`config.mk`:
```
export PLATFORM = ihp-sg13g2
export DESIGN_NAME = adr_brk_ctl
export DESIGN_NICKNAME = d
export VERILOG_FILES = /design/src/rtl/adr_brk_ctl.sv
export SDC_FILE = /design/constraint.sdc
export NUM_CORES = 1
export LEC_CHECK = 0
export BUFFER_PORTS_ARGS = -buffer_cell sg13g2_buf_2
export CAP_MARGIN = 20
export CORE_MARGIN = 30
export CORE_UTILIZATION = 51
export DETAILED_ROUTE_END_ITERATION = 8
export PLACE_DENSITY = 0.82
export SLEW_MARGIN = 20
export SYNTH_ARGS = -nofsm -noshare
export SYNTH_HDL_FRONTEND = slang
export SYNTH_SLANG_ARGS = --single-unit
export TNS_END_PERCENT = 20
```
`constraint.sdc`:
```
create_clock -name clk -period 2.29 [get_ports clk]
set_input_delay 0.3435 -clock clk [delete_from_list [all_inputs] [get_ports clk]]
set_output_delay 0.3435 -clock clk [all_outputs]
set_load 0.005 [all_outputs]
```
`src/rtl/adr_brk_ctl.sv`:
```
// Address-break controller: compares each started reference's VMA against the
// loaded break address/conditions and sequences page-fail request, ack and inhibit.
module adr_brk_ctl #(
  parameter int ADR_W = 23,
  parameter int CNT_W = 16
) (
  input  logic             clk,
  input  logic             reset,
  input  logic             load_cond,
  input  logic [ADR_W-1:0] brk_adr_in,
  input  logic [3:0]       cond_in,
  input  logic [ADR_W-1:0] vma,
  input  logic             ref_valid,
  input  logic             ref_fetch,
  input  logic             ref_read,
  input  logic             ref_write,
  input  logic             ref_user,
  input  logic             brk_inh,
  input  logic             pf_ack,
  input  logic             inst_done,
  input  logic             clr_count,
  output logic             brk_req,
  output logic             brk_busy,
  output logic [ADR_W-1:0] brk_adr_q,
  output logic [3:0]       cond_q,
  output logic [ADR_W-1:0] brk_vma,
  output logic [CNT_W-1:0] brk_count
);

  typedef enum logic [1:0] {
    DISARMED = 2'd0,
    ARMED    = 2'd1,
    PENDING  = 2'd2,
    INHIBIT  = 2'd3
  } state_t;

  state_t state_q;
  state_t state_d;

  logic match;
  logic type_ok;
  logic mode_ok;
  logic trigger;

  function automatic logic [CNT_W-1:0] sat_inc(input logic [CNT_W-1:0] v);
    if (&v) return v;
    return v + 1'b1;
  endfunction

  // cond bits are {fetch, read, write, user}, MSB first
  assign match   = (vma == brk_adr_q);
  assign type_ok = (cond_q[3] & ref_fetch) | (cond_q[2] & ref_read) | (cond_q[1] & ref_write);
  assign mode_ok = ~cond_q[0] | ref_user;
  assign trigger = (state_q == ARMED) & ref_valid & match & type_ok & mode_ok & ~brk_inh;

  assign brk_busy = (state_q == PENDING) || (state_q == INHIBIT);

  always_comb begin
    state_d = state_q;
    unique case (state_q)
      DISARMED: begin
        if (load_cond) state_d = (|cond_in[3:1]) ? ARMED : DISARMED;
      end
      ARMED: begin
        if (trigger)        state_d = PENDING;
        else if (load_cond) state_d = (|cond_in[3:1]) ? ARMED : DISARMED;
      end
      PENDING: begin
        if (pf_ack) state_d = INHIBIT;
      end
      INHIBIT: begin
        if (inst_done) state_d = (|cond_q[3:1]) ? ARMED : DISARMED;
      end
      default: state_d = DISARMED;
    endcase
  end

  // control stage: state and registered request
  always_ff @(posedge clk or posedge reset) begin
    if (reset) begin
      state_q <= DISARMED;
      brk_req <= 1'b0;
    end else begin
      state_q <= state_d;
      brk_req <= (state_d == PENDING);
    end
  end

  // break registers; trigger uses the pre-load address/conditions
  always_ff @(posedge clk or posedge reset) begin
    if (reset) begin
      brk_adr_q <= '0;
      cond_q    <= '0;
      brk_vma   <= '0;
      brk_count <= '0;
    end else begin
      if (load_cond) begin
        brk_adr_q <= brk_adr_in;
        cond_q    <= cond_in;
      end
      if (trigger) brk_vma <= vma;
      if (clr_count)    brk_count <= '0;
      else if (trigger) brk_count <= sat_inc(brk_count);
    end
  end

endmodule

```
; Yosys cells after proc, flatten, opt, wreduce, memory -nomap -nowiden
; Index checks and enable logic that the tools add are counted.
[classes]
add_sub_neg = 1
eq_ne = 6
n_mux = 13
bitwise = 13
reduce_logical = 7
[ops]
columns = op, n
row1 = $mux W16, 3
row2 = $eq A23 B23 Y1, 1
row3 = $add A16 B1 Y16 const B, 1
row4 = $reduce_and A16 Y1, 1
row5 = $and A1 B1 Y1, 8
row6 = $mux W2, 4
row7 = $pmux W2 S4, 1
row8 = $eq A2 B2 Y1 const B, 3
row9 = $reduce_or A3 Y1, 2
row10 = $mux W1, 5
row11 = $ne A3 B3 Y1 const B, 1
row12 = $or A1 B1 Y1, 3
row13 = $eq A2 B1 Y1 const B, 1
row14 = $logic_not A2 Y1, 1
row15 = $not A1 Y1, 2
row16 = $reduce_and A2 Y1, 1
row17 = $reduce_bool A2 Y1, 1
row18 = $logic_or A1 B1 Y1, 1
[word_totals]
reg_bits = 69
elab_cells = 46

; Depth between registers and ports, before layout
; Gate-level depths: netlist of run 1.
[logic_depth]
ltp_word = 11
mapped_depth = 7
ltp_nobuf = 6

; Worst setup path before layout of run 1
; No wires, ideal clock.
[synth_timing]
path_type = input port to flip-flop
start = input vma[11]
end = register brk_count[15]
arrival_ns = 1.381
required_ns = 2.164
slack_ns = 0.783
cell_stages = 7
path_buffers = 1
path_cell_list = xor2_1 -> nor4_1 -> nand3_1 -> nor3_2 -> buf_8 -> nand4_1 -> a21oi_1
[synth_between]
elab_chain_len = 7
[synth_lines]
columns = item, line
row1 = from (decl), 12  ; input logic [ADR_W-1:0] vma,
row2 = $eq A23 B23 Y1, 51  ; assign match = (vma == brk_adr_q);
row3 = $and A1 B1 Y1 (4 in a row), 54  ; assign trigger = (state_q == ARMED) & ref_valid & match & type_ok & mode_ok & ~brk_inh;
row4 = $reduce_bool A2 Y1 (no source line), n/a
row5 = $reduce_and A2 Y1 (no source line), n/a
row6 = to (signal assigned), 103  ; else if (trigger) brk_count <= sat_inc(brk_count);
row7 = to (decl), 27  ; output logic [CNT_W-1:0] brk_count
; No other way between the ends.
; A chain may end at the register's enable or synchronous reset.

; Final worst setup path of run 1
[layout_timing]
start = register brk_adr_q[5]
end = register brk_vma[11]
[layout_between]
elab_chain_len = 5
[layout_lines]
columns = item, line
row1 = from (decl), 24  ; output logic [ADR_W-1:0] brk_adr_q,
row2 = from (signal assigned), 98  ; brk_adr_q <= brk_adr_in;
row3 = $eq A23 B23 Y1, 51
row4 = $and A1 B1 Y1 (4 in a row), 54
row5 = to (signal assigned), 101  ; if (trigger) brk_vma <= vma;
row6 = to (decl), 26  ; output logic [ADR_W-1:0] brk_vma,
; No other way between the ends.

==> flow_summary_export.csv, run 1 <==
group,metric,value,unit
die,rows,28,
sta,tns,0,ns
clock_tree,ctsHoldBuffers,0,
worst_setup_path,max_stage_delay,0.29,ns
worst_setup_path,start_kind,"flip-flop",
placed_design,dp_cells,416,
clock_tree,clock_latency,0.33,ns
clock_tree,ctsResizeCount,0,
clock_tree,cts.sinks,69,
detailed_routing,wl_per_cell,33.34,µm
sta,max-slew-margin-rel,88.56,%
die,die_height,167.9,µm
min_path,hp-class,"input port to flip-flop",
worst_setup_path,cp_cell_sequence,"xor2_1 -> nor4_1 -> nand3_1 -> nor3_2 -> buf_2 -> buf_2 -> mux2_1",
die,die_w,167.9,µm
clock_tree,htree_levels,4,
synthesis,syn_area_per_cell,21.82,µm²
sta,drv_slew,0,
detailed_routing,vias,2618,
final_layout,syn_to_final_growth,28.40,%
final_layout,multi_input_area,2395,µm²
synthesis,ys_ff_latch,69,
final_layout,seq_area,3380,µm²
worst_setup_path,cp_num_buf_inv,2,
global_routing,grt_pass1_vias,2665,
power,p_per_area,364.5,nW/µm²
worst_setup_path,path_class,"flip-flop to flip-flop",
clock_tree,clk_pin_slew,0.03,ns
die,ios,130,
global_routing,grt_pass1_wl,20.78,mm
die,die_area,28180,µm²
detailed_routing,first_pass_iters,4,
global_routing,grt_max_degree,17,
final_layout,final_cells,444,
synthesis,syn_nets,334,
synthesis,synth_comb_area_leader,"multiplexers",
placed_design,gp_congestion,0.5683,
synthesis,ys_warn_count,1,
final_layout,nets,497,
worst_setup_path,path_common_cell,"buf_2",
sta,drv_fanout,1,
synthesis,syn_area,5935,µm²
power,report.power.total,2.778,mW
final_layout,n_antenna_cell,0,
power,leakage,287.3,nW
clock_tree,root_buffer,"buf_4",
detailed_routing,drc_errors,0,
global_routing,antenna_found_initial,0,
flow_run,drv_cap,0,
worst_setup_path,worstPathArrival,1.87,ns
worst_setup_path,end_kind,"flip-flop",
placed_design,dp_hpwl,12.46,mm
worst_setup_path,slowest_stage,"nor4_1",
worst_setup_path,path_max_fanout,8,
power,ir_worst_vdd,2678,µV
clock_tree,numCtsBuffers,17,
final_layout,drive_gt1_share,34.68,%
synthesis,synth_cells,272,
sta,period_share,72.80,%
run_status,outcome,"complete, but fails checks",
placed_design,portBuffers,129,
final_layout,nFillCells,543,
global_routing,grt_usage,6.898,%
sta,max_freq,0.5998,GHz
global_routing,grt_overflow_total,0,
synthesis,ys_seq_area_share,56.96,%
synthesis,synth-simple-area-share,13.97,%
detailed_routing,vias_per_cell,5.896,
detailed_routing,drt-initial-drc-count,136,
detailed_routing,ant_nets,0,
run_status,violations,"fanout limit",
sta,period_needed,1.667,ns
sta,rsz0062_at_grt,"false",
synthesis,synth-xor-area-share,5.625,%
sta,tightestPinTransition,0.2867,ns
sta,setup_viol,0,
clock_tree,cts_buffer_depth,2,
sta,hold_viol,0,
synthesis,synthMuxAreaShare,15.90,%
sta,clock_skew,0.003411,ns
die,core-area,11380,µm²
worst_setup_path,cpLargestDelayFamily,"simple AND/OR/NAND/NOR gates",
synthesis,synth_compound_area_share,4.860,%
final_layout,final_util,66.96,%
die,taps,0,
synthesis,yosys.cell_types.count,28,
clock_tree,tritoncts,"done",
detailed_routing,wl,14.81,mm
worst_setup_path,crit_required,2.49,ns
sta,worst_hold_slack,0.1820,ns
clock_tree,cts_setup_buffers,0,
die,initial_core_util,52.15,%
kinds of logic after synthesis:
kind of cell,Yosys count
DFF,69
AOI/OAI and AO/OA,29
and+or+nand+nor,82
xor gates and xnor gates,23
buffers and inverters,17
muxes,52
registers in the layout (all words and copies together) (netlist names):
signal,count
cond_q,4
state_q,2
brk_vma,23
brk_req,1
brk_count,16
brk_adr_q,23
cell type report:
cell class / count / share of cell area (%)
clock buffers: 17 / 5.143
inverters: 8 / 0.5714
repair buffers: 153 / 17.71
clock inverters: 11 / 0.7857
multi-input cells: 186 / 31.43
flip-flops and latches: 69 / 44.36
cells in the mapped netlist (all sizes together):
| cell | number | share of area, % |
|---|---|---|
| xor2 | 23 | 5.6 |
| a22oi | 2 | 0.37 |
| and4 | 4 | 0.98 |
| nor2 | 8 | 1.0 |
| nand3 | 12 | 1.8 |
| a21o | 3 | 0.64 |
| nor3 | 8 | 1.3 |
| nor4 | 11 | 2.4 |
| inv | 8 | 0.73 |
| and3 | 2 | 0.43 |
| nand2 | 14 | 1.7 |
| a21oi | 12 | 1.8 |
| nand2b | 3 | 0.46 |
| nor2b | 3 | 0.46 |
| mux2 | 52 | 16 |
| o21ai | 10 | 1.5 |
| a221oi | 2 | 0.49 |
| and2 | 3 | 0.46 |
| nand4 | 5 | 0.92 |
| dfrbpq | 69 | 57 |
| buf | 9 | 2.0 |
| or3 | 9 | 2.0 |
final timing paths:
kind,slack (ns),cells past startpoint,startpoint,to
max,0.62,7,brk_adr_q[5],brk_vma[11]
min,0.18,2,pf_ack,brk_req
max reg2reg,0.62,7,brk_adr_q[5],brk_vma[11]
min reg2reg,0.31,1,brk_vma[5],brk_vma[5]
max in group asynchronous,1.40,4,reset,brk_adr_q[17]
min in group asynchronous,0.37,2,reset,brk_count[1]
metrics by stage:
stage	cell area [µm²]	worst slack, ns
after floorplan	5935	0.5343
after CTS	7620	0.6590
after global routing	7620	0.5302
final	7620	0.6228
after detailed placement	7169	0.4708
after global placement	7169	0.5162
routing by layer:
metal | routed length (µm) | global-route usage (%)
Metal2 | 7860 | 16.79
Metal3 | 6717 | 11.34
Metal4 | 224 | 0.04730
Metal5 | 1 | 0
report_power, final:
group | total [mW] | switching (mW) | internal, mW
registers | 1.70 | 0.0290 | 1.67
clock network | 0.873 | 0.333 | 0.540
logic | 0.207 | 0.0980 | 0.108
layout by cell type, fill, tap and decap left out, types with 2 or more instances in the layout:
cell / instances
o21ai_1: 10
nor4_1: 9
xor2_1: 23
or3_1: 8
a22oi_1: 2
a221oi_1: 2
nor2b_1: 3
buf_1: 21
and3_1: 2
and2_1: 3
nor4_2: 2
nor2_1: 7
mux2_1: 52
buf_8: 16
and4_1: 4
nand4_1: 5
inv_1: 19
nor3_1: 7
buf_2: 132
a21o_1: 3
nand3_1: 12
dfrbpq_1: 69
nand2b_1: 3
a21oi_1: 12
nand2_1: 14
(Power assumes the default switching activity.)
==> inputs of run 2 (changes only) <==
--- a/config.mk
+++ b/config.mk
@@ -5,12 +5,13 @@
 export SDC_FILE = /design/constraint.sdc
 export NUM_CORES = 1
 export LEC_CHECK = 0
+export ABC_AREA = 1
 export BUFFER_PORTS_ARGS = -buffer_cell sg13g2_buf_2
 export CAP_MARGIN = 20
 export CORE_MARGIN = 30
-export CORE_UTILIZATION = 51
+export CORE_UTILIZATION = 46
 export DETAILED_ROUTE_END_ITERATION = 8
-export PLACE_DENSITY = 0.82
+export PLACE_DENSITY = 0.78
 export SLEW_MARGIN = 20
 export SYNTH_ARGS = -nofsm -noshare
 export SYNTH_HDL_FRONTEND = slang
==> constraint.sdc (replaced) <==
create_clock -name clk -period 1.45 [get_ports clk]
set_input_delay 0.2175 -clock clk [delete_from_list [all_inputs] [get_ports clk]]
set_output_delay 0.2175 -clock clk [all_outputs]
set_load 0.005 [all_outputs]
==> run 2 against run 1 <==
Against the previous run:
- the flow finishes with violations (fanout limit, setup timing)
- global-route usage increased by 0.24 points
- design area increased by 6.6%
- final cell count increased by 24%
- highest routed layer unchanged
- setup slack got worse by 0.66 ns
- largest cell class unchanged
- sequential cell count unchanged
- critical path depth increased by 5
- utilization decreased by 4.5 points
- largest power group unchanged
- via count increased by 16%
==> flow_summary_export.csv, run 2 <==
group,metric,value,unit
sta,worst_slack,-0.03474,ns
sta,drv_fanout,1,
clock_tree,clk_pin_slew,0.03,ns
final_layout,n_antenna_cell,0,
synthesis,synth-xor-area-share,3.091,%
synthesis,synth_cells,357,
global_routing,antenna_found_initial,0,
synthesis,ys_seq_area_share,55.37,%
clock_tree,numCtsBuffers,17,
final_layout,final_cell_mix,"136 x buf_2, 64 x dfrbpq_1, 50 x inv_1",
global_routing,grt_pass1_vias,3264,
synthesis,syn_area_per_cell,17.10,µm²
synthesis,yosys.cell_types.count,25,
sta,drv_slew,0,
sta,setup_viol,15,
final_layout,nFillCells,666,
detailed_routing,first_pass_iters,4,
synthesis,synth.most_common_cell,"dfrbpq_1",
power,power_frac_clock,31.4,%
detailed_routing,drt-initial-drc-count,152,
detailed_routing,wl,16.14,mm
sta,tightestPinTransition,0.2264,ns
run_status,outcome,"complete, but fails checks",
die,die_area,30700,µm²
final_layout,nets,603,
sta,hold_viol,0,
synthesis,syn_nets,419,
synthesis,synthMuxAreaShare,8.916,%
power,comb_power_share,7.8,%
detailed_routing,ant_nets,0,
synthesis,ys_warn_count,1,
worst_setup_path,path_class,"flip-flop to flip-flop",
synthesis,synth.area.top_cells,"dfrbpq_1 55%, mux2_1 8.9%, nand2_1 6.4%, nor2_1 3.9%, inv_1 3.7%",
clock_tree,ctsHoldBuffers,0,
sta,period_needed,1.485,ns
worst_setup_path,path_max_fanout,5,
clock_tree,htree_levels,4,
die,core-area,13010,µm²
synthesis,synth.top_cells.by_count,"69 x dfrbpq_1, 54 x nand2_1, 41 x inv_1",
final_layout,final_util,62.43,%
power,ir_worst_vdd,7028,µV
final_layout,reg_top3,"brk_adr_q: 23 flops, brk_vma: 23 flops, brk_count: 16 flops",
final_layout,final_common_cell,"buf_2",
power,p_sw,0.7525,mW
power,report.power.total,4.407,mW
power,sw_frac_of_total,17.07,%
synthesis,synth-simple-area-share,21.40,%
power,p_int,3.655,mW
final_layout,multi_input_area,2451,µm²
die,ios,130,
synthesis,syn_area,6105,µm²
flow_run,drv_cap,0,
synthesis,synth_comb_area_leader,"simple AND/OR/NAND/NOR gates",
global_routing,grt_max_degree,17,
worst_setup_path,worstPathArrival,1.70,ns
synthesis,synthFlopType,"dfrbpq_1",
worst_setup_path,start_kind,"flip-flop",
synthesis,yosysTopAreaCellShare,55.37,%
min_path,hp-class,"input port to flip-flop",
global_routing,grt_overflow_total,0,
final_layout,seq_area,3389,µm²
synthesis,synth_largest_area_cell,"dfrbpq_1",
sta,rsz0062_at_grt,"true",
final_layout,syn_to_final_growth,33.02,%
detailed_routing,wl_per_cell,29.35,µm
clock_tree,root_buffer,"buf_4",
sta,period_share,102.4,%
placed_design,gp_congestion,0.5904,
final_layout,drive_gt1_share,33.09,%
run_status,violations,"fanout limit, setup timing",
placed_design,portBuffers,129,
global_routing,grt_pass1_wl,23.98,mm
clock_tree,clock_latency,0.33,ns
worst_setup_path,crit_required,1.66,ns
worst_setup_path,end_kind,"flip-flop",
die,die_w,175.2,µm
clock_tree,cts_buffer_depth,2,
power,p_seq_share,60.8,%
power,p_per_area,542.7,nW/µm²
clock_tree,cts.sinks,69,
synthesis,ys_ff_latch,69,
synthesis,synth_compound_area_share,5.999,%
power,leakage,357.7,nW
sta,clock_skew,0.004362,ns
die,rows,30,
detailed_routing,vias_per_cell,5.531,
clock_tree,tritoncts,"done",
die,taps,0,
global_routing,grt_usage,7.137,%
sta,max_freq,0.6735,GHz
sta,max-slew-margin-rel,90.97,%
die,initial_core_util,46.93,%
detailed_routing,vias,3042,
placed_design,dp_hpwl,13.51,mm
die,die_height,175.2,µm
detailed_routing,drc_errors,0,
## run 2: cell count changes after synthesis, moves of 5 or more
cell,previous run,this run
nor4_1,9,4
xnor2_1,0,9
nand3_1,12,19
nand4_1,5,11
xor2_1,23,4
or3_1,8,0
inv_1,8,41
nor2_1,7,33
nor3_1,7,19
buf_1,5,10
nand2_1,14,54
mux2_1,52,30
## run 2: worst paths after layout
kind / cells after the start / start / to / slack, ns
max: 12 / brk_count[1] / brk_count[11] / -0.03
max reg2reg: 12 / brk_count[1] / brk_count[11] / -0.03
max in group asynchronous: 4 / reset / brk_vma[3] / 0.88
min: 3 / brk_adr_in[7] / brk_adr_q[7] / 0.05
min reg2reg: 2 / brk_vma[1] / brk_vma[1] / 0.31
min in group asynchronous: 2 / reset / brk_count[4] / 0.11
## run 2: power groups by stage
stage / clock [mW] / sequential (mW) / combinational (mW)
3_5_place_dp: 0 / 2.70 / 0.339
2_1_floorplan: 0 / 2.69 / 0.156
3_3_place_gp: 0 / 2.70 / 0.328
4_1_cts: 1.41 / 2.68 / 0.341
5_1_grt: 1.49 / 2.68 / 0.375
6_report: 1.38 / 2.68 / 0.344
## run 2: logic make-up after synthesis
| kind of cell | after synthesis |
|---|---|
| AND/OR/NAND/NOR | 155 |
| flip-flops | 69 |
| buffers and inverters | 53 |
| AO/OA/AOI/OAI | 37 |
| multiplexers | 30 |
| XOR/XNOR | 13 |
## run 2: through the flow
step / hold slack [ns] / setup slack, ns / TNS (ns) / instance area (µm²) / std cells
2_1_floorplan: 0.2794 / -0.1584 / -1.974 / 6107 / 357
3_3_place_gp: 0.2932 / -0.03245 / -0.1720 / 7550 / 520
3_5_place_dp: 0.2944 / -0.09401 / -0.7954 / 7550 / 520
4_1_cts: 0.03442 / -0.02471 / -0.06226 / 8018 / 548
5_1_grt: 0.02270 / -0.1711 / -2.345 / 8121 / 550
6_report: 0.05146 / -0.03474 / -0.3392 / 8121 / 550
## run 2: layout make-up
type / count / share of cell area (%)
sequential: 69 / 41.73
clock inverter: 11 / 0.7373
multi-input combinational: 235 / 30.18
inverter: 41 / 2.793
clock buffer: 17 / 4.826
timing repair buffer: 177 / 19.73
## run 2: repair_timing
item,4_1_cts,5_1_grt
endpoints found under the setup margin,23,32
pin swaps,0,2
resized for setup,5,18
setup buffers,0,2
## run 2: critical path: stages, from the launching register on
cell	delay, ns
dfrbpq_2	0.19
nand2_2	0.06
nor3_2	0.08
nand4_1	0.14
nor3_2	0.11
nand4_1	0.15
nor3_2	0.12
nand3_1	0.14
nand2_2	0.07
nand2_2	0.10
buf_2	0.12
nand2_1	0.04
nand2_1	0.04
## run 2: metal layers
| layer | up-vias | track usage [%] | wire length [µm] | part of all wire (%) |
|---|---|---|---|---|
| Metal3 | 62 | 10.86 | 6825 | 42 |
| Metal1 | 1629 | - | - | - |
| Metal2 | 1349 | 18.06 | 8760 | 54 |
| Metal4 | 2 | 0.4759 | 530 | 3.3 |
| Metal5 | - | 0 | 24 | 0.15 |
